$ cat src/rtl/xor_hamming_acc.sv
// Per-frame Hamming distance: popcount each XOR word, saturating sum over FRAME_LEN words; result 2 edges after last accept.
// in_ready depends only on state; it is low from the last accept until the result is taken, and the result is held while out_ready=0.
module xor_hamming_acc #(
   parameter int N         = 16,
   parameter int FRAME_LEN = 8,
   parameter int CW        = 16
) (
   input  logic          clk,
   input  logic          rst,
   input  logic          clear,
   input  logic          in_valid,
   output logic          in_ready,
   input  logic [N-1:0]  in_data,
   output logic          out_valid,
   input  logic          out_ready,
   output logic [CW-1:0] out_count,
   output logic          out_sat,
   output logic          busy
);
   localparam int PW = $clog2(N + 1);
   localparam int WW = (FRAME_LEN > 1) ? $clog2(FRAME_LEN) : 1;
   localparam logic [WW-1:0] LAST_W  = WW'(FRAME_LEN - 1);
   localparam logic [CW:0]   SAT_MAX = {1'b0, {CW{1'b1}}};

   typedef enum logic [1:0] {ACCUM, FLUSH, HOLD} state_t;

   state_t        state, state_nxt;
   logic [WW-1:0] wcnt;
   logic [PW-1:0] pc_reg, pc_nxt;
   logic          pc_vld;
   logic [CW-1:0] acc;
   logic          sat_flag;
   logic          take, last_word, overflow;
   logic [CW:0]   sum;
   logic [CW-1:0] sum_sat;

   assign in_ready  = (state == ACCUM);
   assign out_valid = (state == HOLD);
   // A word presented alongside clear is dropped, not counted into the next frame.
   assign take      = in_valid && in_ready && !clear;
   assign last_word = (wcnt == LAST_W);
   assign sum       = {1'b0, acc} + (CW + 1)'(pc_reg);
   assign overflow  = (sum > SAT_MAX);
   assign sum_sat   = overflow ? {CW{1'b1}} : sum[CW-1:0];
   assign busy      = (wcnt != '0) | pc_vld | (state != ACCUM);

   always_comb begin
      pc_nxt = '0;
      for (int i = 0; i < N; i++) begin
         pc_nxt = pc_nxt + PW'(in_data[i]);
      end
   end

   always_ff @(posedge clk) begin
      if (rst) begin
         state <= ACCUM;
      end else begin
         state <= state_nxt;
      end
   end

   always_comb begin
      state_nxt = state;
      case (state)
         ACCUM:   if (take && last_word) state_nxt = FLUSH;
         FLUSH:   state_nxt = HOLD;
         HOLD:    if (out_ready) state_nxt = ACCUM;
         default: state_nxt = ACCUM;
      endcase
      if (clear) state_nxt = ACCUM;
   end

   always_ff @(posedge clk) begin
      if (rst) begin
         wcnt      <= '0;
         pc_reg    <= '0;
         pc_vld    <= 1'b0;
         acc       <= '0;
         sat_flag  <= 1'b0;
         out_count <= '0;
         out_sat   <= 1'b0;
      end else if (clear) begin
         wcnt     <= '0;
         pc_vld   <= 1'b0;
         acc      <= '0;
         sat_flag <= 1'b0;
      end else begin
         pc_vld <= take;
         if (take) begin
            pc_reg <= pc_nxt;
            wcnt   <= last_word ? '0 : wcnt + WW'(1);
         end
         // FLUSH folds the final popcount straight into the result and restarts the accumulator.
         if (state == FLUSH) begin
            out_count <= sum_sat;
            out_sat   <= sat_flag | overflow;
            acc       <= '0;
            sat_flag  <= 1'b0;
         end else if (pc_vld) begin
            acc      <= sum_sat;
            sat_flag <= sat_flag | overflow;
         end
      end
   end
endmodule

$ cat config.mk
export PLATFORM = asap7
export DESIGN_NAME = xor_hamming_acc
export DESIGN_NICKNAME = d
export VERILOG_FILES = /design/src/rtl/xor_hamming_acc.sv
export SDC_FILE = /design/constraint.sdc
export NUM_CORES = 1
export LEC_CHECK = 0
export BUFFER_PORTS_ARGS = -buffer_cell BUFx3_ASAP7_75t_R
export CAP_MARGIN = 5
export CORE_MARGIN = 1
export CORE_UTILIZATION = 58
export CORNER = BC
export CTS_CLUSTER_SIZE = 28
export DETAILED_ROUTE_END_ITERATION = 10
export PLACE_DENSITY_LB_ADDON = 0.1
export RECOVER_POWER = 50
export SETUP_SLACK_MARGIN = 10.0
export SKIP_CTS_REPAIR_TIMING = 1
export SYNTH_ARGS = -nofsm -noshare
export SYNTH_HDL_FRONTEND = slang
export SYNTH_SLANG_ARGS = --single-unit
$ cat constraint.sdc
# times in ps, capacitances in fF
create_clock -name clk -period 410 [get_ports clk]
set_input_delay 20.5 -clock clk [delete_from_list [all_inputs] [get_ports clk]]
set_output_delay 20.5 -clock clk [all_outputs]
set_load 5 [all_outputs]
==> tab_implementation.tex, run 1 <==
\begin{tabular}{lr}
\hline
Metric & Value \\
\hline
\multicolumn{2}{l}{\textbf{Outcome}} \\
\quad Result of the run & finished, final reports clean \\
\multicolumn{2}{l}{\textbf{Timing}} \\
\quad FMAX & approximately 2700 MHz \\
\quad Slew at the pin with the worst max-slew slack & about 160 ps \\
\quad Final slew viol count & 0 \\
\quad RSZ-0062 raised after global routing & no \\
\quad Final hold violations & 0 \\
\quad Worst hold slack & between 3 and 4 ps \\
\quad Final Cycle Share & between 90\% and 100\% \\
\quad Final Skew & 4.11 ps \\
\quad Setup\_tns & 0 ps \\
\quad Final setup violation count & 0 \\
\quad Max transition margin & between 50\% and 60\% \\
\quad Shortest clock period the worst path allows after layout & about 370 ps \\
\multicolumn{2}{l}{\textbf{Placement}} \\
\quad Number of placed instances with taps included & $\sim$370 \\
\quad Half-perimeter wire length of the detailed placement result & approximately 450 µm \\
\quad Routability cong. & about 0.54 \\
\quad Count of port buffers added during placement & 40 \\
\multicolumn{2}{l}{\textbf{Global routing}} \\
\quad M4 demand-to-capacity share in global routing & 2.71\% \\
\quad Total routing resource utilization after global routing & under 10\% \\
\quad Most congested layer reported by global routing & M2 \\
\quad M3 usage & between 10\% and 20\% \\
\quad GR Util M2 & between 10\% and 20\% \\
\quad Wire length of the first global-routing pass & 1020 µm \\
\quad Maximum number of pins on one net before global-route repair & 24 \\
\quad Number of global-route vias before repair & roughly 2,400 \\
\quad Residual overflow from global routing & 0 \\
\multicolumn{2}{l}{\textbf{Die}} \\
\quad Floorplan Core Area & between 60 and 70 µm² \\
\quad Floorplan die width & around 10 µm \\
\quad Effective utilization at floorplan & 59.8\% \\
\quad Top-level I/O count & between 40 and 50 \\
\quad Die area & around 100 µm² \\
\quad Number of cell rows & 29 \\
\quad Chip Height & around 10 µm \\
\multicolumn{2}{l}{\textbf{CTS}} \\
\quad Worst-path clk slew & approximately 30 ps \\
\quad TritonCTS Sinks & between 40 and 50 \\
\quad Count of H-tree levels built during CTS & 2 \\
\quad TritonCTS clock tree & done \\
\quad Number of buffers created by CTS & 5 \\
\quad Bufs on Longest Clock Path & 2 \\
\quad Skew-Pair Late Insertion Delay & roughly 41 ps \\
\quad Clock root buffer master & BUFx2\_ASAP7\_75t\_R \\
\multicolumn{2}{l}{\textbf{Drt}} \\
\quad Wire length on M2 & between 200 and 250 µm \\
\quad Total length of routed wires & 602 µm \\
\quad Count of vias placed by the detailed router & 2,448 \\
\quad Drt drc & 0 \\
\quad DRC violation total after the first TritonRoute iteration & 27 \\
\quad Antenna viol nets, final & 0 \\
\quad First-pass iteration count of the detailed router & 4 \\
\quad Wire length on M4 & between 40 and 50 µm \\
\quad Routed length on M3 & between 200 and 300 µm \\
\quad Wire length per cell & 1.57 µm \\
\quad Via count normalized by instance count & about 6.4 \\
\multicolumn{2}{l}{\textbf{Setup path}} \\
\quad Critical path fanouts, max & 7 \\
\quad Largest stage delay, worst path & $\sim$80 ps \\
\quad Worst Path Arrival & a little over 400 ps \\
\quad Chain of cells forming the critical path & BUFx2 > FAx1 > FAx1 > INVx1 > FAx1 > INVx1 > FAx1 > NAND2x1 > INVx1 > FAx1 > XOR2x2 > OR4x1 > AO21x1 > AOI21x1 \\
\quad Slowest CP cell & FAx1\_ASAP7\_75t\_R \\
\quad Critical Setup Path Class & in2reg \\
\quad Critical Path End Type & flop \\
\quad Cell with the most instances on the worst path & FAx1\_ASAP7\_75t\_R \\
\quad Worst EP required & 439 ps \\
\quad Critical Path Source Type & primary input \\
\multicolumn{2}{l}{\textbf{Synthesis}} \\
\quad Fraction of synthesis flops using an asynchronous set or reset pin & 0\% \\
\quad FF+latch count, synth & 45 \\
\quad Post-Synthesis Cells & 286 \\
\quad Top area cells in the synthesized netlist & DFFHQNx1\_ASAP7\_75t\_R, FAx1\_ASAP7\_75t\_R, OA211x2\_ASAP7\_75t\_R \\
\quad Post-synthesis average cell area & around 0.13 µm² \\
\quad Leading area contributor after synthesis & DFFHQNx1\_ASAP7\_75t\_R \\
\quad Post-synthesis net count & 320 \\
\quad Proportion of synthesized chip area in sequential cells & about a third \\
\quad Area share of the leading cell type in the synthesized netlist & a little over a third \\
\quad Warnings from Yosys & 1 \\
\quad Post-synth design cell area & about 37 µm² \\
\quad Most common cell in the netlist & INVx1\_ASAP7\_75t\_R \\
\quad Ys flop type & DFFHQNx1\_ASAP7\_75t\_R \\
\quad Commonest cells in the netlist & INVx1\_ASAP7\_75t\_R, DFFHQNx1\_ASAP7\_75t\_R, OA211x2\_ASAP7\_75t\_R \\
\quad Count of distinct cell types in the synthesized netlist & 33 \\
\multicolumn{2}{l}{\textbf{Final layout}} \\
\quad Sequential cell area & about 13 µm² \\
\quad Proportion of layout cells with a drive suffix above 1 & 35.3\% \\
\quad Final non-filler cell total & approximately 380 \\
\quad Layout-stage area growth over the synthesis result & 14.2\% \\
\quad Fill cell count & about 340 \\
\quad Final Core Density & around two thirds \\
\quad Footprint of the multi-input gates & approximately 20 µm² \\
\quad Final antenna diode count & 0 \\
\quad Net count, final & 360 \\
\multicolumn{2}{l}{\textbf{Power}} \\
\quad Overall power after layout & 0.424 mW \\
\quad Largest voltage drop on the vdd net & between 3 and 4 mV \\
\quad Leakage & between 20 and 30 nW \\
\quad Power density over the cells & around 10000 nW/µm² \\
\multicolumn{2}{l}{\textbf{Run}} \\
\quad Maximum capacitance violations & 0 \\
\multicolumn{2}{l}{\textbf{Hold path}} \\
\quad Worst hold path type & in2reg \\
\hline
\end{tabular}
==> placed cells by master, fill, tap and decap left out, types with 6 or more instances in the layout <==
master                instances
OR4x1_ASAP7_75t_R             9
OA211x2_ASAP7_75t_R          22
BUFx2_ASAP7_75t_R            29
DFFHQNx1_ASAP7_75t_R         45
XOR2x2_ASAP7_75t_R            8
BUFx3_ASAP7_75t_R            24
INVx1_ASAP7_75t_R            56
AND2x2_ASAP7_75t_R            7
AND3x1_ASAP7_75t_R           11
OR2x2_ASAP7_75t_R             8
XNOR2x2_ASAP7_75t_R           6
OAI21x1_ASAP7_75t_R          11
NAND2x1_ASAP7_75t_R          13
OR3x1_ASAP7_75t_R            20
FAx1_ASAP7_75t_R             13
==> worst max-delay path, delay by kind of cell <==
family	cells	cell delay [ps]
compound gates	2	25
xor+xnor	1	25
simple gates	2	47
buf+inv	4	52
fa+ha+maj	5	232
==> logic make-up after synthesis <==
| logic type | after synthesis | synth area share, % |
|---|---|---|
| compound gates | 60 | 20.6 |
| xor+xnor | 14 | 6.04 |
| fa+ha+maj | 14 | 7.49 |
| buf+inv | 71 | 9.77 |
| flops | 45 | 35.3 |
| simple gates | 82 | 20.8 |
==> area by class of cell <==
| cell class | instances | share of cell area [%] |
|---|---|---|
| Tap cell | 58 | 3.99 |
| Clock buffer | 7 | 2.16 |
| Inverter | 56 | 5.77 |
| Multi-Input combinational cell | 170 | 48.1 |
| Timing Repair Buffer | 48 | 9.07 |
| Sequential cell | 45 | 30.9 |
==> power by group <==
| group | switching, mW | internal (mW) | total (mW) |
|---|---|---|---|
| Sequential | 0.00478 | 0.170 | 0.175 |
| Clock | 0.0549 | 0.0549 | 0.110 |
| Combinational | 0.0668 | 0.0724 | 0.139 |
==> through the flow <==
stage               instance area (µm²)  worst slack, ps
finish                             42.4             35.6
global placement                   41.5            -3.32
detailed placement                 41.5            -16.3
CTS                                42.4             26.3
floorplan                          37.2             19.5
global route                       42.4             19.5
==> worst paths after layout <==
path | start | end | slack, ps | depth (start not counted)
worst max-delay path | in_data[13] | pc_reg[2] | 36 | 14
worst max register to register | pc_reg[0] | out_count[12] | 48 | 12
worst min-delay path | out_ready | state[1] | 4 | 4
worst min register to register | sat_flag | sat_flag | 39 | 1
==> per-layer routing <==
metal  up-vias  part of all wire, %
M7           -                    0
M6           0                    0
M5           0                  4.2
M4          28                  8.1
M3         106                   49
M2        1309                   39
M1        1005                    -
Power figures use the tool's default switching activity.
==> run 2: changes to the inputs <==
--- a/config.mk
+++ b/config.mk
@@ -5,6 +5,7 @@
 export SDC_FILE = /design/constraint.sdc
 export NUM_CORES = 1
 export LEC_CHECK = 0
+export ABC_AREA = 1
 export BUFFER_PORTS_ARGS = -buffer_cell BUFx3_ASAP7_75t_R
 export CAP_MARGIN = 5
 export CORE_MARGIN = 1
==> constraint.sdc (replaced) <==
# times in ps, capacitances in fF
create_clock -name clk -period 410 [get_ports clk]
set_input_delay 41 -clock clk [delete_from_list [all_inputs] [get_ports clk]]
set_output_delay 41 -clock clk [all_outputs]
set_load 5 [all_outputs]
==> tab_implementation.tex, run 2 <==
\begin{tabular}{lr}
\hline
Metric & Value \\
\hline
\multicolumn{2}{l}{\textbf{Synthesis}} \\
\quad Post-synthesis net count & 340 (+6.3\%) \\
\quad Ys flop type & DFFHQNx1\_ASAP7\_75t\_R \\
\quad Post-synthesis average cell area & 0.126 µm² (-3.1\%) \\
\quad Proportion of synthesized chip area in sequential cells & 34.1\% (-1.2 points) \\
\quad Warnings from Yosys & 1 (unchanged) \\
\quad Post-synth design cell area & 38.5 µm² (+3.6\%) \\
\quad Top area cells in the synthesized netlist & DFFHQNx1\_ASAP7\_75t\_R, AOI21x1\_ASAP7\_75t\_R, AO21x1\_ASAP7\_75t\_R \\
\quad Most common cell in the netlist & INVx1\_ASAP7\_75t\_R \\
\quad Commonest cells in the netlist & INVx1\_ASAP7\_75t\_R, AOI21x1\_ASAP7\_75t\_R, DFFHQNx1\_ASAP7\_75t\_R \\
\quad FF+latch count, synth & 45 (unchanged) \\
\quad Count of distinct cell types in the synthesized netlist & 30 (-9.1\%) \\
\quad Leading area contributor after synthesis & DFFHQNx1\_ASAP7\_75t\_R \\
\quad Fraction of synthesis flops using an asynchronous set or reset pin & 0\% (unchanged) \\
\quad Area share of the leading cell type in the synthesized netlist & 34.1\% (-1.2 points) \\
\quad Post-Synthesis Cells & 306 (+7.0\%) \\
\multicolumn{2}{l}{\textbf{Timing}} \\
\quad Final Cycle Share & 85.2\% (-6.1 points) \\
\quad Shortest clock period the worst path allows after layout & 349 ps (-25.1 ps) \\
\quad Worst hold slack & 8.58 ps (+4.82 ps) \\
\quad Final setup violation count & 0 (unchanged) \\
\quad Slew at the pin with the worst max-slew slack & 95.0 ps (-62.9 ps) \\
\quad Setup\_tns & 0 ps (unchanged) \\
\quad Final slew viol count & 0 (unchanged) \\
\quad FMAX & 2860 MHz (+7.2\%) \\
\quad RSZ-0062 raised after global routing & no \\
\quad Max transition margin & 70.3\% (+20 points) \\
\quad Final hold violations & 0 (unchanged) \\
\quad Final Skew & 4.42 ps (+0.307 ps) \\
\multicolumn{2}{l}{\textbf{Placement}} \\
\quad Half-perimeter wire length of the detailed placement result & 463 µm (+1.8\%) \\
\quad Number of placed instances with taps included & 396 (+6.2\%) \\
\quad Count of port buffers added during placement & 40 (unchanged) \\
\quad Routability cong. & 0.541 (+0.15\%) \\
\multicolumn{2}{l}{\textbf{Power}} \\
\quad Leakage & 26.7 nW (+0.19\%) \\
\quad Power density over the cells & 9770 nW/µm² (-2.2\%) \\
\quad Largest voltage drop on the vdd net & 2.91 mV (-25\%) \\
\multicolumn{2}{l}{\textbf{CTS}} \\
\quad Count of H-tree levels built during CTS & 2 (unchanged) \\
\quad Number of buffers created by CTS & 5 (unchanged) \\
\quad TritonCTS clock tree & done \\
\quad Worst-path clk slew & 31 ps (about the same) \\
\quad TritonCTS Sinks & 45 (unchanged) \\
\quad Bufs on Longest Clock Path & 2 (unchanged) \\
\quad Clock root buffer master & BUFx2\_ASAP7\_75t\_R \\
\quad Skew-Pair Late Insertion Delay & 41 ps (about the same) \\
\multicolumn{2}{l}{\textbf{Setup path}} \\
\quad Slowest CP cell & DFFHQNx1\_ASAP7\_75t\_R \\
\quad Critical Setup Path Class & reg2reg \\
\quad Number of buffers and inverters on the critical path & 3 (-1) \\
\quad Critical Path End Type & flop \\
\quad Endpoint of the lowest-slack register-to-register path & out\_count[11] \\
\quad R2r worst-path depth & 14 (+2) \\
\quad Largest stage delay, worst path & 47 ps (-31 ps) \\
\quad CP delay by family, top & simple AND/OR/NAND/NOR gates \\
\quad Worst R2R Setup Slack & 61 ps (+13 ps) \\
\quad Worst Path Arrival & 388 ps (-16 ps) \\
\quad Critical Path Source Type & flop \\
\quad Source of the worst register-to-register timing path & pc\_reg[0] \\
\quad Critical path fanouts, max & 12 (+5) \\
\quad Cell with the most instances on the worst path & FAx1\_ASAP7\_75t\_R \\
\quad Chain of cells forming the critical path & OR2x2 > FAx1 > INVx1 > FAx1 > FAx1 > INVx1 > FAx1 > NOR2x2 > NAND2x1 > NOR3x1 > NAND3x1 > INVx5 > AOI21x1 > AOI21x1 \\
\quad Worst EP required & 448 ps (+10 ps) \\
\multicolumn{2}{l}{\textbf{Final layout}} \\
\quad Final non-filler cell total & 404 (+5.2\%) \\
\quad Footprint of the multi-input gates & 21.2 µm² (+3.7\%) \\
\quad Most common cell after layout, fill and taps aside & INVx1\_ASAP7\_75t\_R \\
\quad Fill cell count & 377 (+12\%) \\
\quad Commonest cells after routing, fill and taps aside & INVx1\_ASAP7\_75t\_R, AOI21x1\_ASAP7\_75t\_R, DFFHQNx1\_ASAP7\_75t\_R \\
\quad Sequential cell area & 13.1 µm² (unchanged) \\
\quad Layout-stage area growth over the synthesis result & 12.0\% \\
\quad Net count, final & 379 (+5.3\%) \\
\quad Proportion of layout cells with a drive suffix above 1 & 25.4\% (-9.8 points) \\
\quad Final antenna diode count & 0 (unchanged) \\
\multicolumn{2}{l}{\textbf{Drt}} \\
\quad Drt drc & 0 (unchanged) \\
\quad Total length of routed wires & 570 µm (-5.3\%) \\
\quad Antenna viol nets, final & 0 (unchanged) \\
\quad DRC violation total after the first TritonRoute iteration & 16 (-41\%) \\
\quad Via count normalized by instance count & 5.93 (-6.9\%) \\
\quad Count of vias placed by the detailed router & 2,397 (-2.1\%) \\
\quad First-pass iteration count of the detailed router & 2 (-2) \\
\quad Wire length per cell & 1.41 µm (-10\%) \\
\multicolumn{2}{l}{\textbf{Global routing}} \\
\quad Maximum number of pins on one net before global-route repair & 23 (-4.2\%) \\
\quad Residual overflow from global routing & 0 (unchanged) \\
\quad Wire length of the first global-routing pass & 1010 µm (-0.49\%) \\
\quad Total routing resource utilization after global routing & 7.62\% (-0.17 points) \\
\quad Number of global-route vias before repair & 2,415 (+2.5\%) \\
\multicolumn{2}{l}{\textbf{Die}} \\
\quad Top-level I/O count & 41 (unchanged) \\
\quad Chip Height & 10.1 µm (+1.4\%) \\
\quad Number of cell rows & 29 (unchanged) \\
\quad Die area & 103 µm² (+2.9\%) \\
\quad Effective utilization at floorplan & 60.7\% (+0.94 points) \\
\quad Floorplan Core Area & 63.4 µm² (+2.0\%) \\
\quad Floorplan die width & 10.1 µm (+1.4\%) \\
\multicolumn{2}{l}{\textbf{Outcome}} \\
\quad Result of the run & finished, final reports clean \\
\multicolumn{2}{l}{\textbf{Hold path}} \\
\quad Start point of the worst min-delay path & in\_valid \\
\quad Min-Delay Path Depth & 2 (-2) \\
\quad Worst hold path type & in2reg \\
\quad Destination of the worst hold path & pc\_vld \\
\multicolumn{2}{l}{\textbf{Run}} \\
\quad Maximum capacitance violations & 0 (unchanged) \\
\hline
\end{tabular}
run 2: cell count changes after synthesis, moves of 3 or more:
cell,previous run,this run
OR3x1_ASAP7_75t_R,19,0
AND2x2_ASAP7_75t_R,7,11
AOI211x1_ASAP7_75t_R,5,0
AOI21x1_ASAP7_75t_R,4,47
AO21x1_ASAP7_75t_R,5,36
OR2x2_ASAP7_75t_R,8,3
BUFx2_ASAP7_75t_R,13,7
AND3x1_ASAP7_75t_R,11,8
AOI221x1_ASAP7_75t_R,5,1
NOR2x1_ASAP7_75t_R,5,19
OA211x2_ASAP7_75t_R,22,1
OR4x1_ASAP7_75t_R,9,0
OAI21x1_ASAP7_75t_R,11,8
INVx1_ASAP7_75t_R,56,60
run 2: power breakdown:
| part | switching [mW] | internal [mW] |
|---|---|---|
| logic | 0.0779 | 0.0608 |
| clock network | 0.0533 | 0.0552 |
| registers | 0.00442 | 0.170 |
| total | 0.136 | 0.286 |
run 2: layer usage:
layer / vias to the layer above / wire [µm] / share of wire (%) / track usage [%]
M1: 1016 / - / - / -
M2: 1273 / 234 / 41 / 17.2
M3: 95 / 267 / 47 / 14.9
M4: 13 / 58 / 10 / 3.41
M5: 0 / 10 / 1.8 / 1.65
M6: 0 / 0 / 0 / 0
M7: - / 0 / 0 / 0
run 2: how the worst max path moves through the flow:
stage | startpoint | endpoint | slack (ps) | cells past startpoint
6_report | pc_reg[0] | out_count[11] | 61 | 14
5_1_grt | acc[0] | out_count[13] | 45 | 14
4_1_cts | in_data[7] | pc_reg[2] | 64 | 15
3_5_place_dp | in_data[7] | pc_reg[4] | 20 | 15
3_3_place_gp | in_data[7] | pc_reg[2] | 27 | 15
2_1_floorplan | in_data[7] | pc_reg[2] | 37 | 14
run 2: worst reg2reg max path: cells and delay by family (launching register included):
kind	cells	stage delay [ps]
flip-flops	1	47
AND/OR/NAND/NOR	5	134
buffers and inverters	3	47
AO/OA/AOI/OAI	2	32
adder cells (fa/ha/maj)	4	88
run 2: final cells by class:
cell class | instances | area share, %
Clock buffer | 8 | 2.20
Inverter | 62 | 6.45
Multi-Input combinational cell | 188 | 49.0
Sequential cell | 45 | 30.4
Tap cell | 58 | 3.92
Timing Repair Buffer | 43 | 8.01
run 2: kinds of logic (layout without fill, tap and decap cells):
| kind of cell | Yosys count | count (layout) | synth area share [%] |
|---|---|---|---|
| compound gates | 99 | 99 | 27.3 |
| buf+inv | 73 | 113 | 10.2 |
| simple gates | 64 | 64 | 16.7 |
| flops | 45 | 45 | 34.1 |
| fa+ha+maj | 14 | 14 | 7.23 |
| xor+xnor | 11 | 11 | 4.58 |
run 2: per-stage QoR:
step                instance area, µm²  power [mW]  utilization [%]  worst slack, ps
finish                            43.2       0.422             68.0             60.7
detailed placement                42.8       0.321             67.5             19.7
global placement                  42.8       0.319             67.5             27.1
floorplan                         38.5       0.301                -             37.1
CTS                               43.8       0.425             69.0             63.8
global route                      43.2       0.434             68.0             44.7
==> run 3: changes to the inputs <==
==> constraint.sdc (replaced) <==
# times in ps, capacitances in fF
create_clock -name clk -period 410 [get_ports clk]
set_input_delay 102.5 -clock clk [delete_from_list [all_inputs] [get_ports clk]]
set_output_delay 102.5 -clock clk [all_outputs]
set_load 5 [all_outputs]
==> tab_implementation.tex, run 3 (synthesized netlist as in run 2, its figures left out) <==
\begin{tabular}{lr}
\hline
Metric & Value \\
\hline
\multicolumn{2}{l}{\textbf{Outcome}} \\
\quad Result of the run & finished, final reports clean \\
\multicolumn{2}{l}{\textbf{Drt}} \\
\quad First-pass iteration count of the detailed router & 3 (+1) \\
\quad Count of vias placed by the detailed router & 2,557 (+6.7\%) \\
\quad Antenna viol nets, final & 0 (unchanged) \\
\quad Via count normalized by instance count & 6.22 (+4.9\%) \\
\quad DRC violation total after the first TritonRoute iteration & 52 (+36) \\
\quad Drt drc & 0 (unchanged) \\
\quad Total length of routed wires & 610 µm (+7.0\%) \\
\quad Wire length per cell & 1.48 µm (+5.2\%) \\
\multicolumn{2}{l}{\textbf{Global routing}} \\
\quad Number of global-route vias before repair & 2,526 (+4.6\%) \\
\quad Maximum number of pins on one net before global-route repair & 23 (unchanged) \\
\quad Total routing resource utilization after global routing & 8.06\% (+0.45 points) \\
\quad Residual overflow from global routing & 0 (unchanged) \\
\quad Wire length of the first global-routing pass & 1070 µm (+6.0\%) \\
\multicolumn{2}{l}{\textbf{Final layout}} \\
\quad Final Core Density & 68.7\% (+0.69 points) \\
\quad Footprint of the multi-input gates & 21.2 µm² (unchanged) \\
\quad Sequential cell area & 13.1 µm² (unchanged) \\
\quad Fill cell count & 386 (+2.4\%) \\
\quad Proportion of layout cells with a drive suffix above 1 & 27.8\% (+2.3 points) \\
\quad Layout-stage area growth over the synthesis result & 13.2\% \\
\quad Commonest cells after routing, fill and taps aside & INVx1\_ASAP7\_75t\_R, AOI21x1\_ASAP7\_75t\_R, DFFHQNx1\_ASAP7\_75t\_R \\
\quad Most common cell after layout, fill and taps aside & INVx1\_ASAP7\_75t\_R \\
\quad Net count, final & 386 (+1.8\%) \\
\quad Final antenna diode count & 0 (unchanged) \\
\multicolumn{2}{l}{\textbf{Timing}} \\
\quad Slew at the pin with the worst max-slew slack & 101 ps (+5.83 ps) \\
\quad Worst hold slack & 39.3 ps (+30.7 ps) \\
\quad Final hold violations & 0 (unchanged) \\
\quad Shortest clock period the worst path allows after layout & 381 ps (+31.5 ps) \\
\quad Final setup violation count & 0 (unchanged) \\
\quad Max transition margin & 68.5\% (-1.8 points) \\
\quad Final Worst Setup Slack & 29.2 ps (-31.5 ps) \\
\quad Setup\_tns & 0 ps (unchanged) \\
\quad Final slew viol count & 0 (unchanged) \\
\quad FMAX & 2630 MHz (-8.3\%) \\
\quad RSZ-0062 raised after global routing & no \\
\quad Final Skew & 5.16 ps (+0.744 ps) \\
\quad Final Cycle Share & 92.9\% (+7.7 points) \\
\multicolumn{2}{l}{\textbf{Die}} \\
\quad Floorplan die width & 10.1 µm (unchanged) \\
\quad Floorplan Core Area & 63.4 µm² (unchanged) \\
\quad Chip Height & 10.1 µm (unchanged) \\
\quad Number of cell rows & 29 (unchanged) \\
\quad Die area & 103 µm² (unchanged) \\
\quad Top-level I/O count & 41 (unchanged) \\
\quad Effective utilization at floorplan & 60.7\% (unchanged) \\
\multicolumn{2}{l}{\textbf{Power}} \\
\quad Switching power & 0.143 mW (+5.4\%) \\
\quad Leakage & 27.0 nW (+0.98\%) \\
\quad Clock share of power & 19.7\% (-6.0 points) \\
\quad Power density over the cells & 9390 nW/µm² (-3.9\%) \\
\quad Overall power after layout & 0.409 mW (-2.9\%) \\
\quad Largest voltage drop on the vdd net & 1.98 mV (-32\%) \\
\quad Switching power as a share of total power & 34.9\% (+2.8 points) \\
\quad Design internal power & 0.266 mW (-6.9\%) \\
\quad Portion of total power attributed to combinational logic & 37.6\% (+4.7 points) \\
\quad Register share of total power & 42.7\% (+1.3 points) \\
\multicolumn{2}{l}{\textbf{CTS}} \\
\quad TritonCTS Sinks & 45 (unchanged) \\
\quad TritonCTS clock tree & done \\
\quad Clock root buffer master & BUFx2\_ASAP7\_75t\_R \\
\quad Count of H-tree levels built during CTS & 2 (unchanged) \\
\quad Worst-path clk slew & 33 ps (+2 ps) \\
\quad Skew-Pair Late Insertion Delay & 42 ps (about the same) \\
\quad Number of buffers created by CTS & 5 (unchanged) \\
\quad Bufs on Longest Clock Path & 2 (unchanged) \\
\multicolumn{2}{l}{\textbf{Placement}} \\
\quad Setup WS pre-CTS & -31.3 ps (-51.0 ps) \\
\quad Half-perimeter wire length of the detailed placement result & 472 µm (+2.1\%) \\
\quad Count of port buffers added during placement & 40 (unchanged) \\
\quad Routability cong. & 0.544 (+0.52\%) \\
\multicolumn{2}{l}{\textbf{Setup path}} \\
\quad Worst EP required & 440 ps (-9 ps) \\
\quad Critical Path Source Type & primary input \\
\quad Chain of cells forming the critical path & BUFx3 > INVx8 > FAx1 > INVx1 > FAx1 > INVx1 > FAx1 > INVx1 > FAx1 > AND2x2 > FAx1 > BUFx3 > AOI21x1 > NOR2x1 > AOI21x1 \\
\quad Worst Path Arrival & 410 ps (+23 ps) \\
\quad Slowest CP cell & FAx1\_ASAP7\_75t\_R \\
\quad Critical path fanouts, max & 3 (-9) \\
\quad Critical Setup Path Class & in2reg \\
\quad Largest stage delay, worst path & 44 ps (-3 ps) \\
\quad Critical Path End Type & flop \\
\quad Cell with the most instances on the worst path & FAx1\_ASAP7\_75t\_R \\
\multicolumn{2}{l}{\textbf{Run}} \\
\quad Maximum capacitance violations & 0 (unchanged) \\
\multicolumn{2}{l}{\textbf{Hold path}} \\
\quad Worst hold path type & reg2reg \\
\hline
\end{tabular}
run 3: cell count changes in the layout (fill, tap and decap cells not counted), sizes merged:
cell,delta
BUF,+5
INV,+2
run 3: stage by stage:
step / area (µm²) / instances
after floorplan: 38.7 / 306
after global placement: 43.4 / 400
after CTS: 44.0 / 408
final: 43.6 / 411
after global routing: 43.6 / 411
after detailed placement: 43.4 / 400
run 3: critical path: cells and delay by family:
| family | cells | cell delay [ps] |
|---|---|---|
| fa+ha+maj | 5 | 172 |
| buf+inv | 6 | 81 |
| simple gates | 2 | 35 |
| compound gates | 2 | 18 |
run 3: final timing paths:
kind / startpoint / to / slack [ps] / cells past startpoint
worst min register to register: sat_flag / sat_flag / 39 / 1
worst max-delay path: in_data[5] / pc_reg[2] / 29 / 15
worst min-delay path: sat_flag / sat_flag / 39 / 1
worst max register to register: pc_reg[0] / out_count[0] / 53 / 14
run 3: area by class of cell:
class / instances / area share (%)
clock buffers: 6 / 1.00
clock inverters: 2 / 0.401
inverters: 62 / 6.79
multi-input cells: 188 / 48.5
flip-flops and latches: 45 / 30.1
well taps: 58 / 3.88
repair buffers: 50 / 9.30
run 3: layer usage:
layer / vias up / GRT usage (%) / wire (µm)
M7: - / 0 / 0
M6: 0 / 0 / 0
M5: 0 / 2.16 / 23
M4: 26 / 3.04 / 51
M3: 114 / 16.9 / 313
M2: 1388 / 17.0 / 222
M1: 1029 / - / -
run 3: power by group through the flow:
stage | registers [mW] | logic [mW] | clock network (mW)
floorplan | 0.180 | 0.122 | 0
global placement | 0.181 | 0.149 | 0
detailed placement | 0.181 | 0.150 | 0
CTS | 0.175 | 0.150 | 0.0815
global route | 0.175 | 0.161 | 0.0865
finish | 0.175 | 0.154 | 0.0807
